--- src/rtl/led_anim_trigger.sv ---
// Pushbutton front end for LED_Animation: synchronise, debounce, edge-detect, then issue a
// fixed-length `active` pulse followed by a cooldown during which further presses are dropped.
module led_anim_trigger #(
  parameter int unsigned DEBOUNCE_CYCLES = 4,
  parameter int unsigned PULSE_CYCLES    = 10,
  parameter int unsigned COOLDOWN_CYCLES = 50,
  parameter int unsigned CNT_W           = 8
) (
  input  logic             clk,
  input  logic             reset,
  input  logic             btn_raw,
  input  logic             enable,
  output logic             active,
  output logic             busy,
  output logic [CNT_W-1:0] trig_count
);

  localparam int unsigned TmrSpan = (PULSE_CYCLES > COOLDOWN_CYCLES) ? PULSE_CYCLES
                                                                      : COOLDOWN_CYCLES;
  localparam int unsigned TmrW    = $clog2((TmrSpan < 2) ? 2 : TmrSpan);
  localparam int unsigned DbW     = $clog2((DEBOUNCE_CYCLES < 2) ? 2 : DEBOUNCE_CYCLES);

  localparam logic [TmrW-1:0] PulseLoad = TmrW'(PULSE_CYCLES - 1);
  localparam logic [TmrW-1:0] CoolLoad  = TmrW'((COOLDOWN_CYCLES == 0) ? 0
                                                                        : COOLDOWN_CYCLES - 1);
  localparam logic [DbW-1:0]  DbLast    = DbW'(DEBOUNCE_CYCLES - 1);

  typedef enum logic [1:0] {StIdle, StPulse, StCooldown} state_e;

  logic             s1_q, s2_q;
  logic             btn_clean_q, btn_clean_d;
  logic             btn_clean_dly_q;
  logic [DbW-1:0]   db_cnt_q, db_cnt_d;
  state_e           state_q, state_d;
  logic [TmrW-1:0]  tmr_q, tmr_d;
  logic [CNT_W-1:0] cnt_q, cnt_d;
  logic             press;

  always_ff @(posedge clk) begin
    if (reset) begin
      s1_q            <= 1'b0;
      s2_q            <= 1'b0;
      btn_clean_q     <= 1'b0;
      btn_clean_dly_q <= 1'b0;
      db_cnt_q        <= '0;
      state_q         <= StIdle;
      tmr_q           <= '0;
      cnt_q           <= '0;
    end else begin
      s1_q            <= btn_raw;
      s2_q            <= s1_q;
      btn_clean_q     <= btn_clean_d;
      btn_clean_dly_q <= btn_clean_q;
      db_cnt_q        <= db_cnt_d;
      state_q         <= state_d;
      tmr_q           <= tmr_d;
      cnt_q           <= cnt_d;
    end
  end

  // A level change is accepted only after DEBOUNCE_CYCLES consecutive disagreeing samples.
  always_comb begin
    btn_clean_d = btn_clean_q;
    db_cnt_d    = '0;
    if (s2_q != btn_clean_q) begin
      if (db_cnt_q == DbLast) begin
        btn_clean_d = s2_q;
      end else begin
        db_cnt_d = db_cnt_q + DbW'(1);
      end
    end
  end

  assign press = btn_clean_q & ~btn_clean_dly_q;

  always_comb begin
    state_d = state_q;
    tmr_d   = tmr_q;
    cnt_d   = cnt_q;
    unique case (state_q)
      StIdle: begin
        if (press && enable) begin
          state_d = StPulse;
          tmr_d   = PulseLoad;
          cnt_d   = cnt_q + CNT_W'(1);
        end
      end
      StPulse: begin
        if (tmr_q == '0) begin
          if (COOLDOWN_CYCLES == 0) begin
            state_d = StIdle;
          end else begin
            state_d = StCooldown;
            tmr_d   = CoolLoad;
          end
        end else begin
          tmr_d = tmr_q - TmrW'(1);
        end
      end
      StCooldown: begin
        // A press coinciding with the return to idle is dropped, not carried over.
        if (tmr_q == '0) begin
          state_d = StIdle;
        end else begin
          tmr_d = tmr_q - TmrW'(1);
        end
      end
      default: begin
        state_d = StIdle;
      end
    endcase
  end

  assign active     = (state_q == StPulse);
  assign busy       = (state_q != StIdle);
  assign trig_count = cnt_q;

endmodule
--- config.mk ---
export PLATFORM = ihp-sg13g2
export DESIGN_NAME = led_anim_trigger
export DESIGN_NICKNAME = d
export VERILOG_FILES = /design/src/rtl/led_anim_trigger.sv
export SDC_FILE = /design/constraint.sdc
export NUM_CORES = 1
export LEC_CHECK = 0
export ABC_AREA = 1
export ABC_CLOCK_PERIOD_IN_PS = 1900
export BUFFER_PORTS_ARGS = -buffer_cell sg13g2_buf_4
export CORE_MARGIN = 20
export CORE_UTILIZATION = 35
export CTS_CLUSTER_DIAMETER = 30
export CTS_CLUSTER_SIZE = 4
export DETAILED_ROUTE_END_ITERATION = 6
export PLACE_DENSITY = 0.64
export SYNTH_ARGS = -nofsm -noshare
export SYNTH_HDL_FRONTEND = slang
export SYNTH_SLANG_ARGS = --single-unit
--- constraint.sdc ---
create_clock -name clk -period 1.9 [get_ports clk]
set_clock_uncertainty 0.1 [all_clocks]
set_input_delay 0.095 -clock clk [delete_from_list [all_inputs] [get_ports clk]]
set_output_delay 0.095 -clock clk [all_outputs]
set_load 0.01 [all_outputs]
Yosys cells after proc, flatten, opt, wreduce, memory -nomap -nowiden
Cells that the tools add are included.

Bits of input ports: 4. ROM bits: 0. Latch bits: 0. Memory bits (writable): 0. Output and inout port bits: 10. Memories: 0. Bits in registers: 22.

Eq/ne operators: 8. Add/sub/neg operators: 3. $mul: 0. Shift operators: 0. Bitwise gates (word level): 3. Divide/modulo/power cells: 0. Reductions and logical operators: 10. Multiplexer cells: 8. Magnitude comparators: 0.

Operators by type and width (count): 2-to-1 mux 6 bit (3); one-hot mux 6 bit (3 select lines) (1); adder 8 x 1 -> 8 bit (second input constant) (1); zero test 6 bit (1); 2-to-1 mux 2 bit (3); != test 2 bit (second input constant) (3); one-hot mux 2 bit (3 select lines) (1); AND reduction 3 bit (2); subtractor 6 x 1 -> 6 bit (second input constant) (1); equality test 2 bit (second input constant) (2); AND reduction 2 bit (2); nonzero test 3 bit (1); OR reduction 3 bit (1); adder 2 x 1 -> 2 bit (second input constant) (1); equality test 2 x 1 -> 1 bit (second input constant) (1); zero test 2 bit (1); != test 2 x 1 -> 1 bit (second input constant) (1); inverter 1 bit (2); nonzero test 2 bit (1); bitwise AND 1 bit (1); logical AND 1 bit (1); != test 1 bit (1).

Depth between registers and ports, before layout
Gate-level depths: netlist (run 1).

Depth after elaboration: 5. Depth in mapped cells: 9. Depth with buffers taken out: 9.

Worst setup path before layout (run 1)
No wires, ideal clock.

Path kind: register to register. From: register tmr_q[1]. To: register tmr_q[1]. Arrival: 864 ps. Slack: 818 ps. Stages on the path, launching flop included: 10. Setup time: 118 ps. Period minus slack after synthesis: 1082 ps. Required time: 1682 ps. Cell sequence: dfrbpq_1 -> nor2_2 -> nand3_1 -> nor2b_2 -> nand2_2 -> nand2_2 -> nand2_2 -> inv_2 -> nand2b_1 -> nor2b_1.

Cells in the longest elaborated chain, start to end: 3.

RTL lines: from (decl) (RTL line 35) `logic [TmrW-1:0] tmr_q, tmr_d;`; from (signal assigned) (RTL line 56) `tmr_q <= tmr_d;`; subtractor 6 x 1 -> 6 bit / zero test 6 bit (equally long branches); 2-to-1 mux 6 bit (tied with other cells) (RTL line 102) `if (tmr_q == '0) begin`; one-hot mux 6 bit (3 select lines) / AND reduction 3 bit (equally long branches).

Several ways; a longest one is shown, not always the timed one. The select of a mux whose other input is x is not followed. A chain may end at the register's enable or synchronous reset.

Worst setup path in the final report (run 1)
From: register btn_clean_q. To: register cnt_q[6] (netlist: trig_count[6]).

Cells in the longest elaborated chain, start to end: 3.

RTL lines: from (decl) (RTL line 31) `logic btn_clean_q, btn_clean_d;`; from (signal assigned) (RTL line 52) `btn_clean_q <= btn_clean_d;`; bitwise AND 1 bit (RTL line 74) `assign press = btn_clean_q & ~btn_clean_dly_q;`; logical AND 1 bit (RTL line 82) `if (press && enable) begin`; AND reduction 2 bit (no line); to (signal assigned) (RTL line 57) `cnt_q <= cnt_d;`; to (decl) (RTL line 36) `logic [CNT_W-1:0] cnt_q, cnt_d;`.

Every way passes these cells.

==> flow_results.org, run 1 <==
** Run status
- The run finished with clean final reports.

** Route
- The count of nets left with antenna violations once routing finished came out at 0.
- Dividing the detail-routed wire length by the instance count gives 16.98 um.
- Routed Metal2 length :: 1566 um
- Detailed routing inserted a total of 877 vias.
- Wires add up to 2937 um.
- Routed length on Metal3 :: 1318 um
- The pre-antenna-repair detailed-routing pass consisted of 6 iterations.
- Routed wl Metal4 :: 52 um
- Remaining routing DRC violations :: 0
- Post-DR vias/cell :: 5.069
- In this run, the number of DRC markers left after iteration 0 of detailed routing was 45.

** Clock tree
- Num CTS Buffers :: 5
- Number of buffers between clock root and the deepest sink :: 2
- TritonCTS built the clock tree.
- Number of buffers added for setup after CTS :: 0
- Root Buffer Master :: sg13g2_buf_4
- Hold buffer count at CTS :: 2
- For the worst-skew pair, the clock arrives at the later sink with an insertion delay of 0.19 ns.
- Clock-pin slew of the registers on the worst-case setup and hold paths :: 0.04 ns
- Clock net sink count :: 22
- CTS H-tree lvls :: 2
- The number of gates resized after CTS was 0.

** Finish
- Cell area after layout :: 2440 um^2
- Ratio of cells with drive above 1 in the final layout :: 0.1503
- The number of antenna diodes in the final layout is 0.
- Combined area of the multi-input logic cells :: 783.8 um^2
- Share of the core filled with cells in the final layout :: 0.4538
- Area growth from synthesis to final layout :: 23.51%
- At the end of the flow, the number of nets in the layout was 177.
- Number of fillers in the final layout :: 341
- Once layout is complete, the cells apart from fillers number 173.
- FF/Latch Area :: 1078 um^2

** Global routing
- The total overflow left after global routing is 0.
- The number of global-route vias before repair is 886.
- Entering global routing, the biggest net connects 9 pins.
- The number of antenna violations at the first check in global routing came to 0.
- Total global-route track usage :: 0.03654
- The first global-routing pass estimated 5140 um of wire.

** Pwr
- Logic pwr share :: 0.022
- Of the total power, the share spent switching nets is 0.1369.
- VDD sags by at most 2.578 mV.
- In this run the static leakage power is 190.1 nW.
- Of the total power, the clock network draws 0.241.
- Summing internal, switching and leakage power gives 851.8 uW.
- Internal power :: 735.1 uW
- Total power density per cell area :: 349.1 nW/um^2
- Sw power :: 116.6 uW
- Sequential power share :: 0.737

** Critical path
- Class of the most critical setup path :: reg2reg
- Counting cells, the worst reg-to-reg path comes to 6.
- Crit path capture type :: register
- For flop-to-flop paths, the worst setup slack is 0.66 ns.
- At the worst endpoint, the arrival time is 1.20 ns.
- In this run the critical register-to-register path is launched from btn_clean_q.
- Maximum net fanout on the critical path :: 6
- The worst register-to-register path ends at trig_count[6].
- Required time worst endpoint :: 1.86 ns
- Crit path launch type :: register

** Floorplan
- Measured along the x axis, the die boundary spans 115.1 um.
- The initial utilization of the core area, before any placement, comes to 0.3674.
- In this run the vertical extent of the chip is 115.1 um.
- Placeable Area :: 5378 um^2
- Std cell rows :: 19
- In this run the count of I/O pins placed on the die edge is 14.
- Total die area :: 13260 um^2
- The design received a total of 0 well taps at floorplan.

** Yosys
- Synthesized flop and latch total :: 22
- Avg Synthesized Cell Area :: 15.32 um^2
- By count the netlist is led by sg13g2_dfrbpq_1, sg13g2_nor2_1, sg13g2_inv_1.
- For this run, the register share of the synthesized area comes to 0.5455.
- Share of the synthesized area in the top cell type :: 0.5455
- The cell area that synthesis handed to floorplanning was 1976 um^2.
- Yosys top cell by area :: sg13g2_dfrbpq_1
- Among all flip-flop cells after synthesis, the most frequent one is sg13g2_dfrbpq_1.
- Leading cell types by total area after synthesis :: sg13g2_dfrbpq_1, sg13g2_nor2_1, sg13g2_nor3_1, sg13g2_inv_1, sg13g2_a21oi_1
- Synthesis instantiated 21 different standard cells from the library.
- After technology mapping, the gate count stands at 129.
- For this run, the number of Yosys warnings is 1.

** Min path
- Min-Delay Path Depth :: 5
- The min-delay analysis places its worst path in the category in2reg.
- WHS Endpoint :: trig_count[0]
- The worst hold path begins at enable.

** STA
- Endpoints failing setup :: 0
- Count of final hold-check violations :: 0
- Setup repair after global routing left no endpoint under its margin.
- The count of pins over their slew limit is 0.
- Of the available clock period, the critical path in the final layout requires 0.6502.
- Setup TNS after final layout :: 0 ns
- Post-layout min period :: 1.235 ns
- Headroom to the max-slew limit came out at 0.9115.
- Max-fanout violation count :: 0
- Based on the critical path, the design can be clocked at up to 0.8095 GHz.
- At the pin with the least slew margin, the transition time is 0.2219 ns.

** Place
- In this run, placement finished with an instance count of 164.
- Cell area reported after detailed placement :: 2324 um^2
- At the end of routability-driven placement, the weighted congestion stood at 0.4894.
- PortBufs :: 13
- Once detailed placement completed, the half-perimeter wirelength came to 2324 um.

** Job
- Total of max-cap violations :: 0
[cells in the final DEF (no fill, tap or decap), drive strengths merged, types with 8 or more instances in the layout]
cell / count
dfrbpq: 22
nor3: 13
nor2b: 8
tiehi: 22
nor2: 23
inv: 20
nand3: 8
a21oi: 8
nand2: 14
buf: 20
[metrics by stage]
stage	setup WS, ns	hold slack [ns]
floorplan	0.8180	0.05372
detailed placement	0.6602	0.1440
global route	0.5083	0.1133
CTS	0.6412	0.08903
global placement	0.6577	0.1486
finish	0.6646	0.1006
[registers in the layout, summed over array words and instances, names as in the netlist]
register	flops
state_q	2
btn_clean_dly_q	1
s1_q	1
tmr_q	6
db_cnt_q	2
s2_q	1
btn_clean_q	1
trig_count	8
[layer usage]
metal | vias up | part of all wire | global-route usage
Metal3 | 11 | 0.45 | 0.05891
Metal5 | - | 0 | 0
Metal1 | 491 | - | -
Metal4 | 0 | 0.018 | 0
Metal2 | 375 | 0.53 | 0.09104
[power by group through the flow]
stage	registers (mW)	logic [mW]	clock network, mW
after floorplan	0.636	0.00957	0
after global placement	0.636	0.0161	0
after detailed placement	0.636	0.0161	0
after CTS	0.627	0.0187	0.214
after global routing	0.627	0.0218	0.233
final	0.628	0.0190	0.205
[how the worst max path moves through the flow]
stage	slack (ns)	startpoint	to	cells past startpoint
after detailed placement	0.66	btn_clean_q	trig_count[6]	6
after CTS	0.64	btn_clean_q	trig_count[6]	6
after global routing	0.51	btn_clean_q	trig_count[7]	7
after floorplan	0.82	tmr_q[1]	tmr_q[1]	9
final	0.66	btn_clean_q	trig_count[6]	6
after global placement	0.66	btn_clean_q	trig_count[6]	6
[cells by family (layout without fill, tap and decap cells)]
kind of cell,after synthesis,after routing,synth area share
flip-flops,22,22,0.5455
AO/OA/AOI/OAI,12,12,0.05693
buffers and inverters,19,42,0.05418
AND/OR/NAND/NOR,70,70,0.3030
XOR/XNOR,5,5,0.03673
other,1,22,0.003673
[cell type report]
cell class	count	share of cell area
Multi-Input combinational cell	87	0.3212
Clock buffer	5	0.02974
Sequential cell	22	0.4416
Inverter	18	0.04089
Clock inverter	2	0.004461
Timing Repair Buffer	17	0.09665
Tie cell	22	0.06543
[critical path, stage by stage (launching register included)]
cell and delay, ns:
sg13g2_dfrbpq_1 0.20, sg13g2_inv_1 0.07, sg13g2_nor3_2 0.16, sg13g2_nand2_2 0.13, sg13g2_nor3_1 0.23, sg13g2_a21oi_1 0.12, sg13g2_nor3_1 0.11
Power figures use the tool's default switching activity.
==> run 2, diff against run 1 <==
ABC_CLOCK_PERIOD_IN_PS = 1300   (was 1900)
clock period = 1.3 ns   (was 1.9 ns; I/O delays follow)
==> run 2 against run 1 <==
Compared with the run above:
- sequential share of layout area is 0.94 points lower
- cell area is 2.5% higher
- clock power is 43% higher
- worst hold slack worse by 0.030 ns
- fmax is 1.6% higher
- sequential cell count stayed put
- power is 46% higher
- die area stayed put
- setup slack worse by 0.58 ns
- non-clock buffer count is 6 higher
- largest cell class unchanged
==> flow_results.org, run 2 (same netlist as run 1, synthesis figures left out) <==
** Critical path
- STA classifies the critical path endpoint as a register.
- The critical path in this run is classified as reg2reg.
- The highest net fanout along the worst path came to 7 (+1).
- The arrival time at the worst endpoint was 1.19 ns (about the same).
- The required arrival time at the worst endpoint is 1.28 ns (-0.58 ns).
- STA classifies the critical path startpoint as a register.

** Route
- DR iter-0 viols :: 39 (-13%)
- The total length of routed wires was 2976 um (+1.3%).
- The DRC violation count after routing is 0 (unchanged).
- Drt pass-1 iters :: 3 (-3)
- The detailed-route via count came to 860 (-1.9%).
- Post-DR vias/cell :: 4.804 (-5.2%)
- Number of routed nets with antenna violations :: 0 (unchanged)
- Wire length per cell :: 16.63 um (-2.1%)

** Place
- The final weighted congestion of routability-driven global placement was 0.4901 (+0.14%).
- Cell area reported after detailed placement :: 2324 um^2 (unchanged)
- The cell total after placement was 164 (unchanged).
- Total half-perimeter wirelength after legalization and detailed placement :: 2266 um (-2.5%)
- The setup slack after placement was 0.05859 ns (-0.6016 ns).
- The count of input and output buffers was 13 (unchanged).

** Clock tree
- TritonCTS built the clock tree.
- Clock-pin slew of the registers on the worst-case setup and hold paths :: 0.04 ns (about the same)
- The clock insertion delay at the later pin of the skew report is 0.19 ns (about the same).
- CTS H-tree lvls :: 2 (unchanged)
- The number of clock sinks is 22 (unchanged).
- Number of buffers between clock root and the deepest sink :: 2 (unchanged)
- Root Buffer Master :: sg13g2_buf_4
- The CTS buffer count is 5 (unchanged).

** STA
- Count of final hold-check violations :: 0 (unchanged)
- Max-fanout violation count :: 0 (unchanged)
- The slack of the critical path is 0.08381 ns (-0.5808 ns).
- The time the worst path needs with I/O delays and setup came to 1.216 ns (-0.01918 ns).
- Max_slew headroom :: 0.9160 (+0.004536)
- Hold Worst Slack :: 0.07096 ns (-0.02964 ns)
- Setup repair after global routing missed its margin :: true
- Final critical-path share of the clock period :: 0.9355 (+0.2853)
- Fmax :: 0.8222 GHz (+1.6%)
- The number of setup violations in the final report came to 0 (unchanged).
- The count of pins over their slew limit was 0 (unchanged).
- The slew of the pin with the lowest slew margin was 0.2106 ns (-0.01137 ns).

** Pwr
- Clock power frac :: 0.237 (-0.004)
- Sequential power share :: 0.740 (+0.003)
- Internal power :: 1.075 mW (+46%)
- Sw power :: 165.0 uW (+42%)
- The static leakage power came to 188.3 nW (-0.95%).
- The net switching fraction of the power was 0.1331 (-0.003799).
- Worst voltage drop across the vdd grid :: 4.933 mV (+91%)
- Logic pwr share :: 0.023 (about the same)
- Total power density per cell area :: 495.6 nW/um^2 (+42%)

** Finish
- Total number of nets in the final design :: 183 (+3.4%)
- The cell area after layout is 2502 um^2 (+2.5%).
- Flip-flop count of the largest register, all copies and words added :: 8 (unchanged)
- The final cell count without fillers came to 179 (+3.5%).
- In the layout the commonest cells are sg13g2_nor2_1, sg13g2_tiehi, sg13g2_dfrbpq_1, sg13g2_inv_1, sg13g2_buf_4.
- Number of fillers in the final layout :: 343 (+0.59%)
- Ratio of cells with drive above 1 in the final layout :: 0.1676 (+0.01731)
- Antenna fix cells :: 0 (unchanged)
- From synthesis to final layout, the design area changed by 26.63%.

** Global routing
- Total global-route track usage :: 0.03444 (-0.002092)
- Number of global-route vias before repair :: 863 (-2.6%)
- The total grt overflow came to 0 (unchanged).
- The largest net degree at the start of global routing is 9 (unchanged).
- Number of antenna violations at the first check in global routing :: 0 (unchanged)
- The global-route wire length before repair was 4816 um (-6.3%).

** Floorplan
- Total die area :: 13260 um^2 (unchanged)
- Vertical die dimension :: 115.1 um (unchanged)
- Die width :: 115.1 um (unchanged)
- The number of well taps is 0 (unchanged).
- Count of pins on the block boundary :: 14 (unchanged)
- Std cell rows :: 19 (unchanged)
- Initial Utilization :: 0.3674 (unchanged)
- Placeable Area :: 5378 um^2 (unchanged)

** Run status
- The flow ran to the end, and the final reports show no timing, DRC or antenna violations.

** Min path
- The tightest min-delay check is of the in2reg type.

** Job
- The count of max-cap constraint violations was 0 (unchanged).
-- run 2: per-layer routing --
metal / GRT usage / wire [um]
Metal4: 0 / 4
Metal2: 0.08621 / 1686
Metal3: 0.05524 / 1285
Metal5: 0 / 0
-- run 2: worst paths after layout --
check	cells past startpoint	endpoint	slack, ns	startpoint
worst min-delay path	5	trig_count[0]	0.07	enable
worst max-delay path	9	tmr_q[0]	0.08	tmr_q[1]
worst min register to register	1	db_cnt_q[0]	0.17	db_cnt_q[0]
worst max register to register	9	tmr_q[0]	0.08	tmr_q[1]
-- run 2: critical path, cell delays in order (launching register included) --
cell             delay (ns)
sg13g2_dfrbpq_2        0.20
sg13g2_nor2_2          0.08
sg13g2_nand3_1         0.16
sg13g2_nor2b_2         0.13
sg13g2_nand2_2         0.07
sg13g2_nand2_2         0.05
sg13g2_nand2_2         0.11
sg13g2_buf_1           0.10
sg13g2_nor2_1          0.06
sg13g2_nor3_1          0.04
-- run 2: power groups by stage --
stage	clock network [mW]	logic, mW	registers (mW)
2_1_floorplan	0	0.0140	0.929
3_3_place_gp	0	0.0239	0.929
5_1_grt	0.332	0.0318	0.917
4_1_cts	0.305	0.0275	0.917
6_report	0.294	0.0280	0.918
3_5_place_dp	0	0.0236	0.929
-- run 2: timing repair --
item                       in CTS  in global routing
hold endpoints to repair        4                  0
setup endpoints to repair       0                  5
gates resized for setup         0                  4
setup buffers                   0                  6
hold buffers                    2                  0
-- run 2: final cells by class --
type	instances	area [um^2]	share of cell area
Clock buffer	5	72.58	0.02901
Clock inverter	2	10.89	0.004351
Inverter	18	99.79	0.03988
Multi-Input combinational cell	87	798.3	0.3191
Sequential cell	22	1081	0.4322
Tie cell	22	159.7	0.06381
Timing Repair Buffer	23	279.4	0.1117
-- run 2: stage by stage --
step	util	power, mW	TNS [ns]
finish	0.4653	1.240	0
global route	0.4653	1.280	-0.01539
CTS	0.4538	1.250	0
detailed placement	0.4322	0.9531	0
global placement	0.4322	0.9533	0
floorplan	-	0.9433	0
